==> src/rtl/cache_miss_sequencer.sv <==
// Cache miss sequencer: latches a CPU read address, checks the cache tag hit,
// fetches a 4-word block from RAM on a miss, fills the cache for one cycle,
// and returns the requested word with a single-cycle done pulse. Keeps
// saturating hit/miss statistics.
module cache_miss_sequencer #(
    parameter int WORD_LENGTH = 32,
    parameter int ADDR_WIDTH  = 15,
    parameter int CNT_WIDTH   = 16
) (
    input  logic                     clk,
    input  logic                     rst,
    input  logic                     req,
    input  logic [ADDR_WIDTH-1:0]    address,
    output logic [ADDR_WIDTH-1:0]    cache_addr,
    input  logic                     hit,
    input  logic [WORD_LENGTH-1:0]   cache_data,
    output logic                     ram_read,
    input  logic                     ram_ready,
    input  logic [4*WORD_LENGTH-1:0] ram_block,
    output logic                     cache_write,
    output logic [4*WORD_LENGTH-1:0] fill_block,
    output logic [WORD_LENGTH-1:0]   data_out,
    output logic                     done,
    output logic                     busy,
    output logic [CNT_WIDTH-1:0]     hit_count,
    output logic [CNT_WIDTH-1:0]     miss_count
);

    typedef enum logic [2:0] {
        IDLE      = 3'd0,
        LOOKUP    = 3'd1,
        MISS_WAIT = 3'd2,
        FILL      = 3'd3,
        RESPOND   = 3'd4
    } state_t;

    localparam logic [CNT_WIDTH-1:0] CNT_ONE = {{(CNT_WIDTH-1){1'b0}}, 1'b1};
    localparam logic [CNT_WIDTH-1:0] CNT_MAX = {CNT_WIDTH{1'b1}};

    // Saturating increment: the statistics stick at all-ones instead of wrapping.
    function automatic logic [CNT_WIDTH-1:0] sat_inc(input logic [CNT_WIDTH-1:0] value);
        if (value == CNT_MAX) begin
            sat_inc = value;
        end else begin
            sat_inc = value + CNT_ONE;
        end
    endfunction

    // Pick the word of a RAM block addressed by the low two address bits.
    function automatic logic [WORD_LENGTH-1:0] select_word(
        input logic [4*WORD_LENGTH-1:0] blk,
        input logic [1:0]               sel
    );
        case (sel)
            2'b00:   select_word = blk[1*WORD_LENGTH-1 : 0];
            2'b01:   select_word = blk[2*WORD_LENGTH-1 : 1*WORD_LENGTH];
            2'b10:   select_word = blk[3*WORD_LENGTH-1 : 2*WORD_LENGTH];
            2'b11:   select_word = blk[4*WORD_LENGTH-1 : 3*WORD_LENGTH];
            default: select_word = {WORD_LENGTH{1'b0}};
        endcase
    endfunction

    state_t                   state_r;
    state_t                   next_state_s;
    logic [ADDR_WIDTH-1:0]    cache_addr_r;
    logic [ADDR_WIDTH-1:0]    cache_addr_s;
    logic [WORD_LENGTH-1:0]   data_out_r;
    logic [WORD_LENGTH-1:0]   data_out_s;
    logic [4*WORD_LENGTH-1:0] fill_block_r;
    logic [4*WORD_LENGTH-1:0] fill_block_s;
    logic [CNT_WIDTH-1:0]     hit_count_r;
    logic [CNT_WIDTH-1:0]     hit_count_s;
    logic [CNT_WIDTH-1:0]     miss_count_r;
    logic [CNT_WIDTH-1:0]     miss_count_s;

    // Next-state and datapath-update logic; hit, cache_data and ram_ready are
    // only looked at in the states that own them, so X elsewhere never loads.
    always_comb begin
        next_state_s = state_r;
        cache_addr_s = cache_addr_r;
        data_out_s   = data_out_r;
        fill_block_s = fill_block_r;
        hit_count_s  = hit_count_r;
        miss_count_s = miss_count_r;
        case (state_r)
            IDLE: begin
                if (req) begin
                    cache_addr_s = address;
                    next_state_s = LOOKUP;
                end else begin
                    next_state_s = IDLE;
                end
            end
            LOOKUP: begin
                if (hit) begin
                    data_out_s   = cache_data;
                    hit_count_s  = sat_inc(hit_count_r);
                    next_state_s = RESPOND;
                end else begin
                    miss_count_s = sat_inc(miss_count_r);
                    next_state_s = MISS_WAIT;
                end
            end
            MISS_WAIT: begin
                if (ram_ready) begin
                    fill_block_s = ram_block;
                    data_out_s   = select_word(ram_block, cache_addr_r[1:0]);
                    next_state_s = FILL;
                end else begin
                    next_state_s = MISS_WAIT;
                end
            end
            FILL:    next_state_s = RESPOND;
            RESPOND: next_state_s = IDLE;
            default: next_state_s = IDLE;
        endcase
    end

    // State and datapath registers; reset abandons any transaction in flight.
    always_ff @(posedge clk or posedge rst) begin
        if (rst) begin
            state_r      <= IDLE;
            cache_addr_r <= {ADDR_WIDTH{1'b0}};
            data_out_r   <= {WORD_LENGTH{1'b0}};
            fill_block_r <= {(4*WORD_LENGTH){1'b0}};
            hit_count_r  <= {CNT_WIDTH{1'b0}};
            miss_count_r <= {CNT_WIDTH{1'b0}};
        end else begin
            state_r      <= next_state_s;
            cache_addr_r <= cache_addr_s;
            data_out_r   <= data_out_s;
            fill_block_r <= fill_block_s;
            hit_count_r  <= hit_count_s;
            miss_count_r <= miss_count_s;
        end
    end

    // Control strobes are pure decodes of the state register, so they fall
    // together with an asynchronous reset.
    assign ram_read    = (state_r == MISS_WAIT);
    assign cache_write = (state_r == FILL);
    assign done        = (state_r == RESPOND);
    assign busy        = (state_r != IDLE);

    assign cache_addr  = cache_addr_r;
    assign data_out    = data_out_r;
    assign fill_block  = fill_block_r;
    assign hit_count   = hit_count_r;
    assign miss_count  = miss_count_r;

endmodule

==> config.mk <==
export PLATFORM = asap7
export DESIGN_NAME = cache_miss_sequencer
export DESIGN_NICKNAME = d
export VERILOG_FILES = /design/src/rtl/cache_miss_sequencer.sv
export SDC_FILE = /design/constraint.sdc
export NUM_CORES = 1
export LEC_CHECK = 0
export BUFFER_PORTS_ARGS = -buffer_cell BUFx2_ASAP7_75t_R
export CAP_MARGIN = 0
export CORE_MARGIN = 1.5
export CORE_UTILIZATION = 53
export CORNER = TC
export DETAILED_ROUTE_END_ITERATION = 16
export PLACE_DENSITY_LB_ADDON = 0.2
export SLEW_MARGIN = 0
export SYNTH_ARGS = -nofsm -noshare
export SYNTH_HDL_FRONTEND = slang
export SYNTH_SLANG_ARGS = --single-unit
==> constraint.sdc <==
# times in ps, capacitances in fF
create_clock -name clk -period 820 [get_ports clk]
set_input_delay 82 -clock clk [delete_from_list [all_inputs] [get_ports clk]]
set_output_delay 82 -clock clk [all_outputs]
set_load 1 [all_outputs]
Yosys cells after proc, flatten, opt, wreduce, memory -nomap -nowiden --
Index checks and enable logic that the tools add are counted.
Storage, ports and cells: register bits 210, latch bits 0, RAM bits 0, bits in read-only memories 0, logic and storage cells 39, memories kept 0
Operators by class: $add $sub $neg 2, multiply operators 0, div/mod/pow operators 0, magnitude comparators 0, eq/ne operators 11, shift operators 0, mux-type cells 8, bitwise logic cells 3, reductions and logical operators 9
Operators with widths (count):
- 32-bit one-hot mux with 4 select lines | 1
- 32-bit 2-to-1 mux | 2
- 32-bit one-hot mux with 2 select lines | 1
- 16-bit by 1-bit adder with 16-bit output, second input constant | 2
- 16-bit equality test, second input constant | 2
- 3-bit one-hot mux with 4 select lines | 1
- 3-bit AND reduction | 3
- 3-bit by 2-bit equality test with 1-bit output, second input constant | 2
- 2-bit equality test, second input constant | 2
- 2-bit AND reduction | 2
- 3-bit by 1-bit equality test with 1-bit output, second input constant | 1
- 3-bit equality test, second input constant | 1
- 3-bit logical NOT | 1
- 3-bit 2-to-1 mux | 1
- 1-bit inverter | 3
- 3-bit nonzero test | 1
- 2-bit by 1-bit equality test with 1-bit output, second input constant | 1
- 2-bit logical NOT | 1
- 1-bit 2-to-1 mux | 2
- 2-bit by 1-bit inequality test with 1-bit output, second input constant | 1
- 2-bit inequality test, second input constant | 1
- 2-bit nonzero test | 1

Depth between registers and ports, before layout --
Gate-level depths: netlist of run 1.
depth in word-level cells 4, mapped depth 8

Least setup slack after synthesis of run 1 --
No wires, ideal clock.
kind register -> register, from register miss_count_r[4] (netlist: miss_count[4]), to register miss_count_r[13] (netlist: miss_count[13]), arrival time 269.1 ps, setup slack 526.0 ps, cell stages (with the launch flop) 6, path buffers 0, period minus slack after synthesis 294.0 ps, cells stage by stage DFFASRHQNx1 OR5x1 OR3x2 OR5x2 OR3x1 XNOR2x1
Between the ends: longest elaborated chain between the ends 3, elaborated cells between the ends (all ways) 4, classes of those cells add/sub (1); eq/ne (1); bitwise (1); reduce/logical (1)
Ends and longest elaborated chain:
- start, declared | RTL line 73 | logic [CNT_WIDTH-1:0] miss_count_r;
- start signal, assigned | RTL line 127 | miss_count_r <= {CNT_WIDTH{1'b0}};
- start signal, assigned | RTL line 134 | miss_count_r <= miss_count_s;
- parallel branches: the longest is 3 deep, another holds 16-bit by 1-bit adder with 16-bit output
Parallel ways; which one is timed is not known. A chain may end at the register's enable or synchronous reset.

Worst setup path in the final report of run 1 --
from register state_r[0], to register fill_block_r[63] (netlist: fill_block[63])
Between the ends: longest elaborated chain between the ends 2
Ends and longest elaborated chain:
- start, declared | RTL line 63 | state_t state_r;
- start signal, assigned | RTL line 129 | state_r <= next_state_s;
- 3-bit by 2-bit equality test with 1-bit output | RTL line 85 | case (state_r)
- 2-bit AND reduction (no line)
- end signal, assigned | RTL line 125 | fill_block_r <= {(4*WORD_LENGTH){1'b0}};
- end signal, assigned | RTL line 132 | fill_block_r <= fill_block_s;
- end, declared | RTL line 69 | logic [4*WORD_LENGTH-1:0] fill_block_r;
Every way passes these cells.

==> run_results.csv, run 1 <==
group,metric,value,unit
outcome,status,"complete, but fails checks",
outcome,violations,"max-slew violations",
finish,drive_above_1_share,39.2,%
routing,ant_nets,0,
sta,drv_slew,81,
clocking,clockBufferDepth,3,
grt,grt_pass1_vias,11238,
synthesis,synth_top_area_share,50.1,%
synthesis,synthesis.area,159,um^2
clocking,clock-sinks,210,
clocking,postCtsSetupRepairBufs,0,
placement,gp_congestion,0.589,
worst_setup_path,critical_path_class,"flip-flop to flip-flop",
worst_setup_path,worst_path_most_repeated_cell,"BUFx6f",
synthesis,ys_types,26,
routing,vias,12432,
placement,place_area,196,um^2
sta,setup_viol,0,
synthesis,synth_area_leaders,"DFFASRHQNx1 50%, NAND2x1 11%, OA21x2 9.7%, INVx1 7.7%, OA211x2 4.7%",
finish,fin_area,203,um^2
finish,multi_input_area,62.0,um^2
pwr,power_density,8210,mW/mm^2
finish,num-fill-cells,1618,
synthesis,ys.flop_type,"DFFASRHQNx1",
flow_run,max-cap-violations,0,
finish,seq_area,79.6,um^2
sta,fin_crit_sh,71.2,%
floorplan,ios,391,
floorplan,rows,63,
clocking,cts_tree,"built",
placement,pre_cts_ws,326,ps
floorplan,start_util,54.1,%
routing,wirelength,4.10,mm
worst_setup_path,worstPathRequired,896,ps
clocking,htreeDepth,1,
grt,grt.total_usage,11.6,%
min_path,hold_class,"input pin to flip-flop",
worst_setup_path,cp_num_buf_inv,4,
sta,post-route-worst-setup-slack,237,ps
grt,grt_pass1_wl,6.18,mm
worst_setup_path,crit_chain,"INVx1, OR4x1, BUFx6f, BUFx6f, BUFx24, NAND2x1, OA21x2",
grt,grt_overflow_total,0,
pwr,irDropWorstVdd,3320,uV
routing,drc,0,
synthesis,synth_seq_cells,210,
floorplan,core,294,um^2
routing,via_per_inst,6.62,
finish,finish.net_count,1912,
finish,antenna_cells,0,
pwr,power.leakage,138,nW
sta,fin_skew,7.88,ps
synthesis,syn_area_per_cell,0.136,um^2
routing,wl_per_cell,2.19,um
clocking,path_clk_slew,16,ps
worst_setup_path,cp_top_family,"buffers and inverters",
clocking,cts_buffers,27,
sta,tightest_slew,388,ps
sta,period_needed,583,ps
sta,grt_setup_unrepaired,"no",
routing,firstDrtPassIters,4,
clocking,insertion_delay,97,ps
placement,post-place-cells,1828,
placement,io_buffers,390,
synthesis,async_flop_share,100,%
sta,fmax,1.71,GHz
sta,setup_tns,0,ps
sta,hold_viol,0,
synthesis,synth_commonest_cells,"280 x INVx1, 210 x DFFASRHQNx1, 196 x NAND2x1",
finish,syn2layout_area_growth,27.9,%
placement,hpwl,3.05,mm
synthesis,synthCells,1165,
clocking,post_cts_resized,0,
synthesis,synth_top_area_cell,"DFFASRHQNx1",
clocking,hold_buffers,0,
floorplan,die_w,20.3,um
synthesis,yosysWarnings,1,
floorplan,fp.dieH,20.3,um
finish,utilization,69.2,%
grt,grt_max_degree,137,
worst_setup_path,cpMaxStageDelayCell,"BUFx6f",
clocking,cts-root-buf,"BUFx4",
synthesis,ys_seq_area_share,50.1,%
routing,drtIter0Drc,263,
floorplan,dieArea,413,um^2
worst_setup_path,startpoint_type,"flip-flop",
worst_setup_path,worstSetupEndpointType,"flip-flop",
worst_setup_path,crit_arrival,659,ps
worst_setup_path,crit_fanout,122,
sta,maxSlewHeadroom,-21.1,%
worst_setup_path,max_stage_delay,90,ps
finish,fin_cells,1877,
synthesis,synth_most_common_cell,"INVx1",
power by group:
group | switching (mW) | leakage [nW] | total, mW | internal [mW]
clock | 0.107 | 8.95 | 0.260 | 0.154
sequential | 0.116 | 39.8 | 0.629 | 0.513
combinational | 0.366 | 89.3 | 0.780 | 0.415
total | 0.588 | 138 | 1.67 | 1.08
worst reg2reg max path, stage by stage (launching register included):
cell and delay [ps]:
DFFASRHQNx1 70, INVx1 27, OR4x1 47, BUFx6f 38
BUFx6f 201, BUFx24 77, NAND2x1 76, OA21x2 26
sequential cells by signal, summed over array words and instances (netlist names):
register,flops
state_r,3
fill_block,128
miss_count,16
data_out,32
hit_count,16
cache_addr,15
layout by cell type, fill, tap and decap left out:
| cell | Yosys | layout |
|---|---|---|
| BUFx2 | 64 | 403 |
| INVx1 | 280 | 279 |
| DFFASRHQNx1 | 210 | 210 |
| TIEHIx1 | 1 | 210 |
| NAND2x1 | 196 | 196 |
| OA21x2 | 151 | 151 |
| OA211x2 | 64 | 64 |
| OR3x1 | 48 | 48 |
| AOI21x1 | 33 | 33 |
| AOI22x1 | 33 | 33 |
| BUFx8 | 0 | 31 |
| AO21x1 | 16 | 16 |
| XNOR2x2 | 12 | 12 |
| OR4x1 | 8 | 8 |
| NOR2x1 | 7 | 7 |
| AND2x2 | 6 | 6 |
| OAI21x1 | 6 | 6 |
| AND3x1 | 6 | 6 |
| XNOR2x1 | 6 | 6 |
| BUFx6f | 0 | 4 |
| OR2x2 | 3 | 3 |
| AND4x1 | 3 | 3 |
| BUFx4 | 0 | 3 |
| OR5x1 | 2 | 2 |
| NOR3x1 | 2 | 2 |
| OR4x2 | 2 | 2 |
| BUFx3 | 4 | 2 |
| OR3x2 | 1 | 1 |
| OR5x2 | 1 | 1 |
| INVx4 | 0 | 1 |
| BUFx10 | 0 | 1 |
| BUFx24 | 0 | 1 |
stage by stage:
stage | hold slack [ps] | total power, mW
floorplan | 55.2 | 1.19
global placement | 57.1 | 1.40
detailed placement | 57.2 | 1.41
CTS | 3.68 | 1.67
global route | 0.249 | 1.73
finish | 7.70 | 1.67
layer usage:
layer	vias to the layer above	GRT usage [%]	routed length, um
M7	-	0	0
M6	0	0	2
M5	4	4.66	306
M4	262	6.32	664
M3	999	21.2	1790
M2	6599	25.6	1340
M1	4568	-	-
area by class of cell:
| type | instances | area share [%] |
|---|---|---|
| flip-flops and latches | 210 | 39.2 |
| tie cells | 210 | 4.52 |
| multi-input cells | 606 | 30.5 |
| clock buffers | 48 | 3.39 |
| inverters | 280 | 6.05 |
| repair buffers | 397 | 14.6 |
| well taps | 126 | 1.81 |
cell families after synthesis:
group                     count (synthesis)  synth area share [%]
buffers and inverters                   348                  10.9
AOI/OAI and AO/OA                       303                  21.2
and+or+nand+nor                         285                  16.0
DFF                                     210                  50.1
xor gates and xnor gates                 18                  1.87
other                                     1                0.0275
worst paths after layout:
| kind | depth (start not counted) | end | slack, ps | startpoint |
|---|---|---|---|---|
| max reg2reg | 7 | fill_block[63]$_DFFE_PP0P_ | 237 | state_r[0]$_DFF_PP0_ |
| max in group asynchronous | 3 | fill_block[10]$_DFFE_PP0P_ | 612 | rst |
| min in group asynchronous | 2 | hit_count[12]$_DFFE_PP0P_ | 20 | rst |
| min reg2reg | 1 | data_out[31]$_DFFE_PP0P_ | 57 | data_out[31]$_DFFE_PP0P_ |
| min | 2 | fill_block[84]$_DFFE_PP0P_ | 8 | ram_block[84] |
| max | 7 | fill_block[63]$_DFFE_PP0P_ | 237 | state_r[0]$_DFF_PP0_ |
(Power assumes the default switching activity.)
==> run 2, diff against run 1 <==
clock period = 560 ps   (was 820 ps; I/O delays follow)
==> run 2 against run 1 <==
  * The flow still finishes with violations (max-slew violations)
  * Sequential cell count unchanged
  * Maximum frequency is 17% higher
  * Clock power increased by 49%
  * Critical path type unchanged
  * Sequential power is 45% higher
  * Critical path depth shrank 2
  * Combinational power increased by 58%
  * Largest power group unchanged
  * Utilization up 8.8 points
  * Global-route usage rose by 1.6 points
==> run_results.csv, run 2 (synthesized netlist as in run 1, its figures left out) <==
group,metric,value,unit
outcome,status,"complete, but fails checks",
outcome,violations,"max-slew violations",
worst_setup_path,reg2reg_slack,63,ps
clocking,clock-sinks,210,
sta,fin_skew,6.02,ps
sta,period_needed,497,ps
clocking,hold_buffers,333,
sta,setup_tns,0,ps
finish,final_cell_mix,"750 x BUFx2, 279 x INVx1, 210 x DFFASRHQNx1, 210 x TIEHIx1, 196 x NAND2x1",
placement,gp_congestion,0.577,
finish,syn2layout_area_growth,44.2,%
pwr,power_frac_seq,36.1,%
worst_setup_path,worst_r2r_endpoint,"fill_block[106]$_DFFE_PP0P_",
flow_run,max-cap-violations,0,
floorplan,core,294,um^2
finish,utilization,78.0,%
floorplan,fp.dieH,20.3,um
worst_setup_path,crit_arrival,572,ps
sta,holdWs,8.58,ps
sta,drv_slew,141,
pwr,swShare,35.7,%
sta,maxSlewHeadroom,-80.7,%
worst_setup_path,worstPathRequired,635,ps
floorplan,start_util,54.1,%
sta,fin_crit_sh,88.7,%
pwr,irDropWorstVdd,4380,uV
finish,multi_input_area,62.0,um^2
floorplan,ios,391,
routing,via_per_inst,6.55,
clocking,post_cts_resized,0,
sta,tightest_slew,578,ps
routing,firstDrtPassIters,4,
worst_setup_path,critical_path_class,"flip-flop to flip-flop",
routing,wirelength,4.77,mm
routing,vias,14609,
routing,ant_nets,0,
pwr,clock_power_share,15.4,%
grt,grt.total_usage,13.2,%
grt,grt_pass1_vias,13520,
grt,grt_overflow_total,0,
clocking,htreeDepth,1,
clocking,insertion_delay,97,ps
clocking,cts_buffers,26,
min_path,hold_start,"hit",
pwr,power.leakage,162,nW
routing,wl_per_cell,2.14,um
sta,setup_viol,0,
clocking,postCtsSetupRepairBufs,0,
worst_setup_path,ff2ff_path_depth,5,
clocking,clockBufferDepth,3,
finish,antenna_cells,0,
grt,grt_pass1_wl,7.08,mm
sta,fmax,2.01,GHz
routing,drc,0,
pwr,intPower,1.62,mW
pwr,power_density,11000,mW/mm^2
placement,io_buffers,390,
worst_setup_path,r2r_start,"state_r[0]$_DFF_PP0_",
sta,grt_setup_unrepaired,"no",
worst_setup_path,worstSetupEndpointType,"flip-flop",
pwr,finalPower,2.53,mW
min_path,hold_depth,3,
finish,num-fill-cells,1364,
pwr,p_sw,0.903,mW
finish,final_common_cell,"BUFx2",
sta,hold_viol,0,
clocking,cts_tree,"built",
floorplan,die_w,20.3,um
floorplan,rows,63,
min_path,worstHoldEndpoint,"state_r[1]$_DFF_PP0_",
finish,largest_reg_flops,128,
worst_setup_path,startpoint_type,"flip-flop",
pwr,combinationalPowerShare,48.6,%
worst_setup_path,crit_fanout,185,
grt,grt_max_degree,186,
finish,finish.net_count,2266,
clocking,cts-root-buf,"BUFx4",
finish,seq_area,79.6,um^2
routing,drtIter0Drc,399,
finish,drive_above_1_share,49.4,%
placement,hpwl,3.09,mm
floorplan,dieArea,413,um^2
min_path,hold_class,"input pin to flip-flop",
clocking,path_clk_slew,15,ps
==> run 2: cell count changes in the layout (fill, tap and decap cells not counted), sizes merged <==
| cell | delta |
|---|---|
| BUF | +352 |
==> run 2: how the worst max path moves through the flow <==
stage / start / end / slack [ps] / depth (start not counted)
finish: state_r[0]$_DFF_PP0_ / fill_block[106]$_DFFE_PP0P_ / 63 / 5
global route: cache_addr[0]$_DFFE_PP0P_ / cache_addr[0] / 158 / 2
global placement: state_r[1]$_DFF_PP0_ / data_out[26]$_DFFE_PP0P_ / 212 / 6
floorplan: rst / cache_addr[0]$_DFFE_PP0P_ / 224 / 1
detailed placement: state_r[1]$_DFF_PP0_ / data_out[22]$_DFFE_PP0P_ / 204 / 6
CTS: state_r[2]$_DFF_PP0_ / ram_read / 170 / 4
==> run 2: metal layers <==
metal	wire length (um)	share of wire, %	vias up	track usage [%]
M1	-	-	5276	-
M2	1420	30	7725	27.5
M3	2300	48	1325	27.3
M4	737	15	283	5.51
M5	318	6.7	0	4.61
M6	0	0	0	0
M7	0	0	-	0
==> run 2: through the flow <==
stage                     instances  setup slack (ps)  cell area (um^2)
final                          2229              63.2               229
after global routing           2229               158               229
after CTS                      2210               170               228
after detailed placement       1832               204               197
after global placement         1832               212               197
after floorplan                1374               224               168
==> run 2: final cells by class <==
class                   count  share of cell area (%)
clock buffers              45                    3.02
well taps                 126                    1.60
tie cells                 210                    4.01
inverters                 280                    5.37
multi-input cells         606                    27.1
flip-flops and latches    210                    34.7
repair buffers            752                    24.2
==> run 2: power by group through the flow <==
| stage | Combinational, mW | Sequential (mW) | Clock [mW] |
|---|---|---|---|
| floorplan | 0.838 | 0.896 | 0 |
| global placement | 1.15 | 0.911 | 0 |
| detailed placement | 1.16 | 0.913 | 0 |
| CTS | 1.21 | 0.905 | 0.389 |
| global route | 1.28 | 0.921 | 0.405 |
| finish | 1.23 | 0.911 | 0.388 |
==> run 2: critical path, stage by stage (launching register included) <==
cell and delay, ps:
DFFASRHQNx1 70, INVx1 27, OR4x1 49, BUFx10 44, NAND2x1 72, OA21x2 34
==> run 3, diff against run 2 <==
CORE_MARGIN = not set   (was 1.5)
==> run 3 against run 2 <==
  * The flow finishes with violations (negative hold slack, max-slew violations)
  * Global-route usage grew 0.90 points
  * Maximum frequency shrank 10%
  * Utilization shrank 0.31 points
  * Largest cell class unchanged
==> run_results.csv, run 3 (synthesized netlist as in run 1, its figures left out) <==
group,metric,value,unit
routing,dr_wl_m3,2.13,mm
sta,fmax,1.80,GHz
floorplan,dieArea,373,um^2
pwr,power_density,10900,mW/mm^2
grt,grt_overflow_total,0,
grt,grt.total_usage,14.1,%
sta,setup_viol,0,
finish,drive_above_1_share,49.3,%
sta,setup_tns,0,ps
clocking,clockBufferDepth,3,
outcome,violations,"negative hold slack, max-slew violations",
finish,largest_reg_flops,128,
finish,finish.net_count,2261,
worst_setup_path,critical_path_class,"flip-flop to flip-flop",
routing,drtIter0Drc,338,
sta,holdWs,-10.6,ps
sta,drv_slew,228,
pwr,finalPower,2.48,mW
worst_setup_path,worst_r2r_endpoint,"fill_block[89]$_DFFE_PP0P_",
worst_setup_path,reg2reg_slack,6,ps
worst_setup_path,worstPathRequired,634,ps
routing,routed-wl-m4,726,um
grt,grt_pass1_wl,6.83,mm
clocking,cts-root-buf,"BUFx4",
grt,grt_pass1_vias,13737,
clocking,post_cts_resized,0,
sta,hold_viol,23,
routing,ant_nets,0,
routing,vias,14300,
routing,wirelength,4.42,mm
routing,drc,0,
finish,final_cell_mix,"754 x BUFx2, 279 x INVx1, 210 x DFFASRHQNx1, 210 x TIEHIx1, 196 x NAND2x1",
worst_setup_path,crit_arrival,628,ps
floorplan,start_util,54.1,%
routing,wl_per_cell,1.99,um
sta,period_needed,554,ps
worst_setup_path,max_stage_delay,91,ps
sta,fin_crit_sh,99.0,%
clocking,insertion_delay,98,ps
flow_run,max-cap-violations,0,
clocking,clock-sinks,210,
finish,final_common_cell,"BUFx2",
clocking,cts_tree,"built",
worst_setup_path,crit_fanout,257,
sta,fin_skew,7.54,ps
clocking,cts_buffers,26,
routing,firstDrtPassIters,4,
finish,antenna_cells,0,
worst_setup_path,cp_num_buf_inv,2,
finish,syn2layout_area_growth,43.6,%
pwr,irDropWorstVdd,4310,uV
worst_setup_path,cp_top_family,"simple AND/OR/NAND/NOR gates",
clocking,path_clk_slew,16,ps
sta,maxSlewHeadroom,-116,%
worst_setup_path,startpoint_type,"flip-flop",
clocking,htreeDepth,1,
floorplan,fp.dieH,19.3,um
routing,via_per_inst,6.43,
min_path,hold_class,"input pin to async pin",
worst_setup_path,crit_chain,"INVx1, OR4x1, BUFx24, NAND2x1, OA21x2",
sta,tightest_slew,690,ps
sta,grt_setup_unrepaired,"no",
floorplan,ios,391,
placement,hpwl,2.80,mm
pwr,power.leakage,161,nW
worst_setup_path,worstSetupEndpointType,"flip-flop",
grt,grt_max_degree,258,
worst_setup_path,r2r_start,"state_r[0]$_DFF_PP0_",
routing,drt-m2-wl,1.30,mm
placement,gp_congestion,0.569,
worst_setup_path,ff2ff_path_depth,5,
floorplan,rows,63,
clocking,postCtsSetupRepairBufs,0,
worst_setup_path,cpMaxStageDelayCell,"NAND2x1",
floorplan,core,294,um^2
outcome,status,"complete, but fails checks",
floorplan,die_w,19.3,um
placement,io_buffers,390,
## run 3: layout make-up
type                    instances  area [um^2]
flip-flops and latches        210         79.6
repair buffers                747         55.2
multi-input cells             606         62.0
well taps                     126         3.67
clock buffers                  44         6.05
inverters                     280         12.3
fillers                      1295         65.7
tie cells                     210         9.19
clock inverters                 2        0.190
## run 3: report_power, final
group | switching [mW] | internal, mW
combinational | 0.572 | 0.645
sequential | 0.157 | 0.751
clock | 0.160 | 0.197
## run 3: routing by layer
layer	part of all wire (%)	up-vias	global-route usage, %
M7	0	-	0
M6	0	0	0
M5	6.1	0	4.55
M4	16	279	5.29
M3	48	1319	29.0
M2	29	7435	30.6
M1	-	5267	-
## run 3: what timing repair did
action	4_1_cts	5_1_grt
endpoints found under the hold margin	175	1
hold buffers	349	1
setup endpoints to repair	0	0
## run 3: worst max-delay path by stage
stage	start	to	slack, ps	depth (start not counted)
3_5_place_dp	cache_addr[0]$_DFFE_PP0P_	data_out[22]$_DFFE_PP0P_	183	5
3_3_place_gp	cache_addr[0]$_DFFE_PP0P_	data_out[22]$_DFFE_PP0P_	185	5
6_report	state_r[0]$_DFF_PP0_	fill_block[89]$_DFFE_PP0P_	6	5
4_1_cts	cache_addr[0]$_DFFE_PP0P_	cache_addr[0]	123	3
5_1_grt	cache_addr[0]$_DFFE_PP0P_	cache_addr[0]	108	3
2_1_floorplan	rst	cache_addr[0]$_DFFE_PP0P_	224	1
## run 3: metrics by stage
step / area, um^2 / worst slack [ps] / instances / utilization, %
after global routing: 228 / 108 / 2225 / 77.6
after global placement: 196 / 185 / 1829 / 66.8
after CTS: 228 / 123 / 2224 / 77.6
final: 228 / 5.59 / 2225 / 77.6
after floorplan: 168 / 224 / 1374 / -
after detailed placement: 196 / 183 / 1829 / 66.8
